## config.mk

```make
export PLATFORM = ihp-sg13g2
export DESIGN_NAME = transmitter
export DESIGN_NICKNAME = d
export VERILOG_FILES = /design/src/rtl/mon_pkg.sv /design/src/rtl/mon_fifo.sv /design/src/rtl/transmitter.sv
export SDC_FILE = /design/constraint.sdc
export NUM_CORES = 1
export LEC_CHECK = 0
export BUFFER_PORTS_ARGS = -buffer_cell sg13g2_buf_2
export CAP_MARGIN = 20
export CORE_ASPECT_RATIO = 1.5
export CORE_MARGIN = 25
export CORE_UTILIZATION = 57
export CTS_CLUSTER_DIAMETER = 40
export DETAILED_ROUTE_END_ITERATION = 12
export GPL_ROUTABILITY_DRIVEN = 1
export GPL_TIMING_DRIVEN = 1
export PLACE_DENSITY = 0.89
export SYNTH_ARGS = -nofsm -noshare
export SYNTH_HDL_FRONTEND = slang
export SYNTH_SLANG_ARGS = --single-unit
```

## constraint.sdc

```tcl
create_clock -name clk -period 1.7 [get_ports clk]
set_clock_uncertainty 0.2 [all_clocks]
set_input_delay 0.34 -clock clk [delete_from_list [all_inputs] [get_ports clk]]
set_output_delay 0.34 -clock clk [all_outputs]
set_load 0.05 [all_outputs]
```

## src/rtl/mon_pkg.sv

```systemverilog
// Shared types for the Sel/Data monitor link, used by both transmitter and receiver sides.
package mon_pkg;

    typedef logic [7:0] byte_t;

    localparam byte_t MON_IDLE_BYTE = 8'h00;

endpackage

```

## src/rtl/mon_fifo.sv

```systemverilog
// Synchronous FIFO with occupancy counter; power-of-two DEPTH so pointers wrap naturally.
module mon_fifo
    import mon_pkg::*;
#(
    parameter int unsigned DEPTH = 4
) (
    input  logic                     clk,
    input  logic                     rst,
    input  logic                     i_push,
    input  logic [7:0]               i_wdata,
    input  logic                     i_pop,
    output logic [7:0]               o_rdata,
    output logic [$clog2(DEPTH):0]   o_level,
    output logic                     o_full,
    output logic                     o_empty
);

    localparam int unsigned AW = $clog2(DEPTH);
    localparam int unsigned LW = AW + 1;
    localparam logic [AW:0] FULL_LEVEL = LW'(DEPTH);

    byte_t         r_mem [DEPTH];
    logic [AW-1:0] r_wptr;
    logic [AW-1:0] r_rptr;
    logic [AW:0]   r_level;
    logic          w_push;
    logic          w_pop;

    assign o_full  = (r_level == FULL_LEVEL);
    assign o_empty = (r_level == '0);
    assign w_push  = i_push && !o_full;
    assign w_pop   = i_pop && !o_empty;

    always_ff @(posedge clk or negedge rst) begin
        if (!rst) begin
            r_wptr  <= '0;
            r_rptr  <= '0;
            r_level <= '0;
        end else begin
            if (w_push) begin
                r_wptr <= r_wptr + AW'(1);
            end
            if (w_pop) begin
                r_rptr <= r_rptr + AW'(1);
            end
            if (w_push && !w_pop) begin
                r_level <= r_level + LW'(1);
            end else if (!w_push && w_pop) begin
                r_level <= r_level - LW'(1);
            end
        end
    end

    // Storage needs no reset: cleared pointers make stale entries unreachable.
    always_ff @(posedge clk) begin
        if (w_push) begin
            r_mem[r_wptr] <= i_wdata;
        end
    end

    assign o_rdata = r_mem[r_rptr];
    assign o_level = r_level;

endmodule

```

## src/rtl/transmitter.sv

```systemverilog
// Source end of the Sel/Data link: buffers upstream bytes and advances one onto data
// per rising edge of the receiver's sel, counting requests that find the buffer empty.
module transmitter
    import mon_pkg::*;
#(
    parameter int unsigned DEPTH     = 4,
    parameter byte_t       IDLE_BYTE = MON_IDLE_BYTE
) (
    input  logic                     clk,
    input  logic                     rst,
    input  logic [7:0]               in_data,
    input  logic                     in_valid,
    output logic                     in_ready,
    input  logic                     sel,
    output logic [7:0]               data,
    output logic [$clog2(DEPTH):0]   level,
    output logic                     underrun,
    output logic [7:0]               underrun_cnt
);

    logic       r_sel_q;
    logic [7:0] r_data;
    logic       r_underrun;
    logic [7:0] r_underrun_cnt;

    logic       w_req;
    logic       w_push;
    logic       w_pop;
    logic       w_full;
    logic       w_empty;
    logic [7:0] w_head;

    assign w_req    = sel && !r_sel_q;
    // Ready looks only at registered occupancy, so a same-cycle pop never frees a slot early.
    assign in_ready = !w_full;
    assign w_push   = in_valid && in_ready;
    assign w_pop    = w_req && !w_empty;

    mon_fifo #(
        .DEPTH (DEPTH)
    ) u_fifo (
        .clk     (clk),
        .rst     (rst),
        .i_push  (w_push),
        .i_wdata (in_data),
        .i_pop   (w_pop),
        .o_rdata (w_head),
        .o_level (level),
        .o_full  (w_full),
        .o_empty (w_empty)
    );

    always_ff @(posedge clk or negedge rst) begin
        if (!rst) begin
            r_sel_q        <= 1'b0;
            r_data         <= IDLE_BYTE;
            r_underrun     <= 1'b0;
            r_underrun_cnt <= 8'd0;
        end else begin
            r_sel_q    <= sel;
            r_underrun <= w_req && w_empty;
            if (w_pop) begin
                r_data <= w_head;
            end
            if (w_req && w_empty && (r_underrun_cnt != 8'hFF)) begin
                r_underrun_cnt <= r_underrun_cnt + 8'd1;
            end
        end
    end

    assign data         = r_data;
    assign underrun     = r_underrun;
    assign underrun_cnt = r_underrun_cnt;

endmodule

```

==> impl_metrics.yaml, run 1 <==
logic_synthesis:
  syn_area_per_cell_um2: 25.4
  ys_types: 26
  synth_area_um2: 4600
  synth_top_area_frac: 0.606
  yosysSeqAreaShare: 0.606
  ys.warnings.count: 1
  synthCells: 181
  synth_top_area_cell: "dfrbpq_1"
  synthTopCellsByArea: "dfrbpq_1, mux2_1, mux4_1, nand2_1, a21oi_1"
  ys_ff_latch: 57
die:
  num_rows: 28
  initial_core_util: 0.600
  die_w_um: 123
  num_io_pins: 33
  taps: 0
  die_area_um2: 19800
  core_area_um2: 7670
  dieHeight_um: 160
timing:
  setup_violations: 0
  rsz0062_at_grt: "false"
  relSlewSlack: 0.870
  timing.fmax_ghz: 0.655
  drv_slew: 0
  drv_fanout: 1
  finalHoldViolations: 0
  setup_tns_ns: 0
  period_needed_ns: 1.53
  final.period_utilization: 0.898
  hold_slack_ns: 0.0297
  tightest_slew_ns: 0.327
run_status:
  violations: "fanout limit"
  status: "finished, violations left"
setup_path:
  cp-start-kind: "input pin"
  required_ns: 1.70
  path_max_fanout: 5
  crit_arrival_ns: 1.53
  worstSetupPathType: "in2reg"
  worstSetupEndpointType: "flip-flop"
clock_network:
  htree_num_levels: 4
  clock_latency_ns: 0.33
  cts_setup_buffers: 0
  cts_buffer_depth: 2
  cts_tree: "done"
  path_clk_slew_ns: 0.03
  cts.sinks: 57
  cts_root_buf: "buf_4"
  cts_buffers: 17
routing:
  post_drt_wl_per_cell_um: 25.7
  drc: 0
  wl_um: 7110
  first_pass_iters: 4
  vias_per_cell: 5.61
  vias: 1555
  ant_nets: 0
  drt_iter0_drc: 130
pwr:
  power_density_nw_per_um2: 981
  p_total_uw: 5550
  p_leak_uw: 0.169
  ir_worst_vdd_mv: 11.3
layout:
  layoutNonFillerInstCount: 277
  design_area_um2: 5660
  multi_input_area_um2: 1710
  regArea_um2: 2790
  fill_cells: 313
  layout-drive-gt1-share: 0.199
  mostFrequentLayoutCell: "dfrbpq_1"
  final_cell_mix: "dfrbpq_1, mux2_1, buf_2, tiehi, buf_8"
  syn2layout_area_growth_pct: 22.8
  nets: 284
  diodes: 0
global_route:
  top_usage_layer: "Metal2"
  grt_max_degree: 17
  gr-usage-all-layers: 0.0535
  overflow: 0
  grt_pass1_vias: 1697
  metal3_usage: 0.0764
  grt_first_pass_wirelength_um: 11200
  antenna_found_initial: 0
  use_metal2: 0.146
  use_metal4: 0.000231
placed_design:
  place_area_um2: 5190
  gp_congestion: 0.483
  dp_cells: 251
  dp_hpwl_um: 5330
  io_buffers: 32
min_path:
  hold_path_class: "in2async"
job:
  cap_viol_max_count: 0
worst max-delay path, cell delays in order:
cell	delay, ns
dlygate4sd3_1	0.34
buf_2	0.08
nand2b_1	0.09
nor4_2	0.23
buf_1	0.18
nor2b_1	0.17
a21oi_1	0.09
layer usage:
layer	vias up	wire, um
Metal5	-	0
Metal4	0	81
Metal3	15	2880
Metal2	680	4150
Metal1	860	-
stage by stage:
step / setup WS (ns) / util
after floorplan: 0.249 / -
final: 0.173 / 0.737
after global routing: 0.107 / 0.737
after detailed placement: 0.224 / 0.677
after CTS: 0.193 / 0.735
after global placement: 0.248 / 0.677
state kept, by name (all words and copies together), names as in the netlist:
register and count:
data 8, r_sel_q 1, u_fifo.o_level 3, u_fifo.r_mem 32, u_fifo.r_rptr 2, u_fifo.r_wptr 2
underrun 1, underrun_cnt 8
kinds of logic after synthesis:
family / synth area share
AND/OR/NAND/NOR: 0.0737
multiplexers: 0.243
XOR/XNOR: 0.0189
buffers and inverters: 0.0197
AO/OA/AOI/OAI: 0.0362
flip-flops: 0.606
other: 0.00158
synth_stat cells:
| master | count |
|---|---|
| buf_1 | 4 |
| nand2b_1 | 3 |
| and3_1 | 2 |
| nor3_1 | 2 |
| nor4_2 | 1 |
| a21o_1 | 3 |
| nand2_1 | 11 |
| mux4_1 | 8 |
| nand3_1 | 5 |
| xnor2_1 | 4 |
| and2_1 | 2 |
| nor2b_1 | 5 |
| dfrbpq_1 | 57 |
| mux2_1 | 45 |
| nand4_1 | 1 |
| inv_1 | 2 |
| and4_1 | 1 |
| o21ai_1 | 3 |
| xor2_1 | 2 |
| tiehi | 1 |
| buf_4 | 1 |
| buf_2 | 4 |
| a21oi_1 | 8 |
| a221oi_1 | 2 |
| nor2_1 | 3 |
| nand2_2 | 1 |
report_power, final:
| part | switching [uW] | internal, uW | total (uW) |
|---|---|---|---|
| logic | 704 | 791 | 1500 |
| registers | 277 | 2670 | 2940 |
| clock network | 387 | 719 | 1110 |
worst paths after layout:
path                                          startpoint                            to  slack [ns]  depth (start not counted)
max                                                  sel   underrun_cnt[0]$_DFFE_PN0P_        0.17                          7
min                                                  rst   underrun_cnt[3]$_DFFE_PN0P_        0.03                          1
max reg2reg                u_fifo.o_level[1]$_DFFE_PN0P_   underrun_cnt[0]$_DFFE_PN0P_        0.34                          5
min reg2reg                 u_fifo.r_wptr[0]$_DFFE_PN0P_  u_fifo.r_wptr[0]$_DFFE_PN0P_        0.09                          1
max in group asynchronous                            rst           data[2]$_DFFE_PN0P_        0.95                          2
min in group clk                                in_valid  u_fifo.r_wptr[0]$_DFFE_PN0P_        0.03                          3
repair_timing:
item | in CTS | in global routing
resized for setup | 0 | 0
hold buffers | 1 | 1
hold endpoints to repair | 1 | 1
final cells by class:
class	instances	share of cell area
clock buffers	17	0.0693
clock inverters	7	0.00674
inverters	2	0.00192
multi-input cells	112	0.303
flip-flops and latches	57	0.494
tie cells	32	0.0411
repair buffers	50	0.0841
Note: power is estimated with default switching activity, not from simulation.
==> run 2, diff against run 1 <==
--- a/config.mk
+++ b/config.mk
@@ -14,7 +14,7 @@
 export DETAILED_ROUTE_END_ITERATION = 12
 export GPL_ROUTABILITY_DRIVEN = 1
 export GPL_TIMING_DRIVEN = 1
-export PLACE_DENSITY = 0.89
+export PLACE_DENSITY = 0.92
 export SYNTH_ARGS = -nofsm -noshare
 export SYNTH_HDL_FRONTEND = slang
 export SYNTH_SLANG_ARGS = --single-unit
==> run 2 against run 1 <==
Clock-buffer cell count is the same. The flow still finishes with violations (fanout limit). Setup slack improved by 0.021 ns. Global-route usage up 0.33 points. Wire length up 6.1%. Via count rose by 6.2%.
==> impl_metrics.yaml, run 2 (synthesis gave the netlist of run 1 again) <==
setup_path:
  slowest_stage: "dfrbpq_1"
  worstSetupPathType: "reg2out"
  worstSetupEndpointType: "primary output"
  crit_arrival_ns: 0.97
  required_ns: 1.16
  cp-start-kind: "flip-flop"
  crit_chain: "nor2_1 > nand2_1 > buf_2"
  critPathMaxStageDelay_ns: 0.20
  path_max_fanout: 4
  critical_path_buf_inv_count: 1
  crit_family: "simple AND/OR/NAND/NOR gates"
routing:
  vias: 1651
  vias_per_cell: 5.92
  wl_metal3_um: 3000
  drc: 0
  wl_metal2_um: 4350
  first_pass_iters: 4
  wl_um: 7550
  post_drt_wl_per_cell_um: 27.1
  metal4_length_um: 195
  ant_nets: 0
  drt_iter0_drc: 137
clock_network:
  cts_buffer_depth: 2
  cts_buffers: 17
  cts.repair.resized: 0
  htree_num_levels: 4
  cts_tree: "done"
  cts_root_buf: "buf_4"
  clock_latency_ns: 0.33
  cts.sinks: 57
  path_clk_slew_ns: 0.03
global_route:
  grt_pass1_vias: 1746
  grt_max_degree: 17
  overflow: 0
  antenna_found_initial: 0
  grt_first_pass_wirelength_um: 12100
  gr-usage-all-layers: 0.0569
pwr:
  pwr-share-seq: 0.531
  switching_share: 0.251
  ir_worst_vdd_mv: 7.10
  pwr-share-comb: 0.270
  power.switching_uw: 1400
  p_leak_uw: 0.173
  p_int_uw: 4170
  p_clk_frac: 0.199
  power_density_nw_per_um2: 986
die:
  core_area_um2: 7670
  dieHeight_um: 160
  taps: 0
  initial_core_util: 0.600
  num_io_pins: 33
  die_w_um: 123
  num_rows: 28
  die_area_um2: 19800
layout:
  layout-drive-gt1-share: 0.194
  nets: 286
  diodes: 0
  mostFrequentLayoutCell: "dfrbpq_1"
  largest_reg_flops: 32
  top_register: "u_fifo.r_mem"
  final_cell_mix: "dfrbpq_1, mux2_1, buf_2, tiehi, buf_8"
  syn2layout_area_growth_pct: 22.6
placed_design:
  dp_hpwl_um: 5580
  io_buffers: 32
  pre_cts_ws_ns: 0.218
  gp_congestion: 0.480
run_status:
  violations: "fanout limit"
  status: "finished, violations left"
timing:
  setup_violations: 0
  fin_ws_ns: 0.194
  setup_tns_ns: 0
  finalHoldViolations: 0
  final.period_utilization: 0.886
  relSlewSlack: 0.879
  rsz0062_at_grt: "false"
  period_needed_ns: 1.51
  timing.fmax_ghz: 0.664
  drv_slew: 0
  tightest_slew_ns: 0.302
  drv_fanout: 1
job:
  cap_viol_max_count: 0
min_path:
  hold_path_class: "in2reg"
## run 2: changes by cell type in the layout (fill, tap and decap cells not counted), sizes merged
cell | before | now
buf | 65 | 67
## run 2: metal layers
layer   part of all wire  global-route usage
Metal2              0.58               0.158
Metal3              0.40              0.0786
Metal4             0.026                   0
Metal5                 0                   0
## run 2: repair_timing
item                      in CTS  in global routing
hold buffers                   1                  1
setup buffers                  0                  0
hold endpoints to repair       1                  1
## run 2: worst paths after layout
kind                            depth (start not counted)                           end  slack, ns                          start
worst min-delay path                                    2  u_fifo.r_mem[1][1]$_DFFE_PP_       0.03                     in_data[1]
worst max register to register                          5  u_fifo.r_mem[1][5]$_DFFE_PP_       0.33  u_fifo.o_level[0]$_DFFE_PN0P_
worst max-delay path                                    3                      in_ready       0.19  u_fifo.o_level[0]$_DFFE_PN0P_
worst min register to register                          1  u_fifo.r_wptr[0]$_DFFE_PN0P_       0.09   u_fifo.r_wptr[0]$_DFFE_PN0P_
max in group asynchronous                               2           data[3]$_DFFE_PN0P_       0.94                            rst
min in group asynchronous                               1   underrun_cnt[3]$_DFFE_PN0P_       0.05                            rst
## run 2: worst reg2reg max path, stage by stage (launching register included)
cell and delay [ns]:
dfrbpq_1 0.21, nor2_1 0.10, a21oi_1 0.18, nor2b_1 0.19, buf_1 0.16, mux2_1 0.20
## run 2: layout make-up
type                    instances  area (um2)
inverters                       2        10.9
tie cells                      32         232
clock buffers                  17         392
clock inverters                 7        38.1
repair buffers                 52         464
multi-input cells             112        1710
fillers                       295        2030
flip-flops and latches         57        2790
## run 2: metrics by stage
| stage | cell area, um2 | util | power, uW | hold WS, ns | cells |
|---|---|---|---|---|---|
| floorplan | 4830 | - | 4060 | 0.0683 | 212 |
| global placement | 5180 | 0.675 | 4420 | 0.0860 | 253 |
| detailed placement | 5180 | 0.675 | 4480 | 0.0909 | 253 |
| CTS | 5630 | 0.734 | 5610 | 0.0119 | 278 |
| global route | 5640 | 0.736 | 5820 | 0.00705 | 279 |
| finish | 5640 | 0.736 | 5560 | 0.0294 | 279 |
## run 2: power groups by stage
stage / sequential (uW) / combinational [uW] / clock (uW)
floorplan: 3150 / 914 / 0
global route: 3010 / 1620 / 1190
detailed placement: 2970 / 1500 / 0
CTS: 2960 / 1520 / 1130
finish: 2950 / 1500 / 1110
global placement: 2960 / 1460 / 0
==> run 3, diff against run 2 <==
--- a/config.mk
+++ b/config.mk
@@ -5,6 +5,7 @@
 export SDC_FILE = /design/constraint.sdc
 export NUM_CORES = 1
 export LEC_CHECK = 0
+export ABC_AREA = 1
 export BUFFER_PORTS_ARGS = -buffer_cell sg13g2_buf_2
 export CAP_MARGIN = 20
 export CORE_ASPECT_RATIO = 1.5
==> run 3 against run 2 <==
The run still ends with fanout limit unresolved. First-iteration DRC count rose by 44%. Sequential power down 5%. Utilization is 2.5 points lower. Wire length grew 11%. Via count rose by 36%. Final area grew 2.8%. Worst hold slack improved by 0.018 ns. Clock power is essentially flat. Setup slack worse by 0.0015 ns. Register-to-register slack barely moved. Maximum frequency hardly changed. Critical path type unchanged. Largest power group unchanged.
==> impl_metrics.yaml, run 3 <==
logic_synthesis:
  ys_types: 22
  synth_area_um2: 4840
  syn_area_per_cell_um2: 16.6
  ys.warnings.count: 1
  synth_top_area_frac: 0.577
  synthCells: 292
  synthFlopType: "dfrbpq_1"
  synth_top_area_cell: "dfrbpq_1"
  synth.most_common_cell: "o21ai_1"
  synth_common_cells: "o21ai_1, dfrbpq_1, nand2_1"
  yosysSeqAreaShare: 0.577
  synthTopCellsByArea: "dfrbpq_1, o21ai_1, nand2_1, inv_1, nor2_1"
  ys_ff_latch: 57
die:
  initial_core_util: 0.594
  num_rows: 29
  taps: 0
  die_area_um2: 20400
  num_io_pins: 33
  dieHeight_um: 163
  die_w_um: 125
  core_area_um2: 8160
global_route:
  use_metal4: 0.00368
  top_usage_layer: "Metal2"
  grt_pass1_vias: 2280
  metal3_usage: 0.0835
  antenna_found_initial: 0
  overflow: 0
  gr-usage-all-layers: 0.0618
  grt_first_pass_wirelength_um: 13900
  use_metal2: 0.171
  grt_max_degree: 17
timing:
  drv_slew: 0
  tightest_slew_ns: 0.311
  period_needed_ns: 1.51
  drv_fanout: 1
  rsz0062_at_grt: "false"
  setup_violations: 0
  setup_tns_ns: 0
  finalHoldViolations: 0
  relSlewSlack: 0.876
  timing.fmax_ghz: 0.663
  final.period_utilization: 0.887
  hold_slack_ns: 0.0473
setup_path:
  cp-start-kind: "flip-flop"
  worstSetupPathType: "reg2out"
  regToRegStartpoint: "u_fifo.o_level[0]$_DFFE_PN0P_"
  worstSetupEndpointType: "primary output"
  critical_path_buf_inv_count: 1
  critPathMaxStageDelay_ns: 0.21
  crit_chain: "nor2_2 > nand2_1 > buf_2"
  crit_arrival_ns: 0.97
  path_max_fanout: 7
  required_ns: 1.16
  rr_endpoint: "u_fifo.r_mem[1][0]$_DFFE_PP_"
  reg2reg_depth: 7
  slowest_stage: "dfrbpq_1"
  crit_family: "simple AND/OR/NAND/NOR gates"
  startpoint: "u_fifo.o_level[0]$_DFFE_PN0P_"
  r2r_slack_ns: 0.32
clock_network:
  cts_root_buf: "buf_4"
  clock_latency_ns: 0.33
  ctsHoldBuffers: 1
  cts_buffer_depth: 2
  cts.repair.resized: 0
  cts_tree: "done"
  cts_buffers: 17
  cts.sinks: 57
  cts_setup_buffers: 0
  path_clk_slew_ns: 0.03
  htree_num_levels: 4
routing:
  ant_nets: 0
  drt_iter0_drc: 197
  wl_um: 8360
  wl_metal2_um: 4660
  wl_metal3_um: 3100
  vias: 2252
  drc: 0
  metal4_length_um: 596
  first_pass_iters: 4
  post_drt_wl_per_cell_um: 21.3
  vias_per_cell: 5.74
placed_design:
  gp_congestion: 0.505
  dp_hpwl_um: 6150
  io_buffers: 32
layout:
  top_register: "u_fifo.r_mem"
  regArea_um2: 2790
  multi_input_area_um2: 1630
  fin_util: 0.711
  mostFrequentLayoutCell: "o21ai_1"
  diodes: 0
  nets: 399
  fill_cells: 355
  syn2layout_area_growth_pct: 19.8
  layout-drive-gt1-share: 0.173
  final_cell_mix: "o21ai_1, dfrbpq_1, nand2_1, inv_1, buf_2"
  largest_reg_flops: 32
pwr:
  ir_worst_vdd_mv: 14.5
  power_density_nw_per_um2: 905
  p_leak_uw: 0.189
min_path:
  hold_path_class: "in2async"
run_status:
  status: "finished, violations left"
  violations: "fanout limit"
job:
  cap_viol_max_count: 0
-- run 3: worst max path at each step --
stage                               endpoint  slack [ns]  cells after the start
4_1_cts                             in_ready        0.18                      3
3_5_place_dp    u_fifo.r_mem[3][7]$_DFFE_PP_        0.24                      6
3_3_place_gp    u_fifo.r_mem[3][7]$_DFFE_PP_        0.31                      6
2_1_floorplan  u_fifo.o_level[2]$_DFFE_PN0P_        0.23                      6
6_report                            in_ready        0.19                      3
5_1_grt                             in_ready        0.11                      3
-- run 3: where the power goes --
group	switching [uW]	internal (uW)	total, uW
Clock	383	719	1100
Sequential	230	2560	2790
Combinational	908	450	1360
Total	1520	3730	5250
-- run 3: cell families (layout without fill, tap and decap cells) --
kind of cell	after synthesis	after routing	synth area share
and+or+nand+nor	91	91	0.152
buffers and inverters	51	120	0.0851
DFF	57	57	0.577
other	1	32	0.00150
AOI/OAI and AO/OA	83	83	0.158
xor gates and xnor gates	9	9	0.0270
-- run 3: cell type report --
cell class | count | share of cell area
flip-flops and latches | 57 | 0.481
clock buffers | 17 | 0.0676
inverters | 38 | 0.0363
tie cells | 32 | 0.0400
clock inverters | 7 | 0.00657
repair buffers | 58 | 0.0870
multi-input cells | 183 | 0.281
-- run 3: worst reg2reg max path: cells and delay by family, from the launching register on --
family	cells	stage delay, ns
buffers and inverters	2	0.36
AND/OR/NAND/NOR	3	0.30
flip-flops	1	0.21
AO/OA/AOI/OAI	2	0.18
-- run 3: per-layer routing --
layer / part of all wire / vias up
Metal2: 0.56 / 1008
Metal4: 0.071 / 0
Metal3: 0.37 / 96
Metal1: - / 1148
Metal5: 0 / -
-- run 3: per-stage QoR --
step	instances	worst slack (ns)	instance area [um2]	total power [uW]
6_report	392	0.193	5800	5250
5_1_grt	392	0.110	5800	5540
3_3_place_gp	367	0.309	5350	4050
2_1_floorplan	323	0.232	5070	3790
3_5_place_dp	367	0.237	5350	4120
4_1_cts	392	0.181	5800	5270
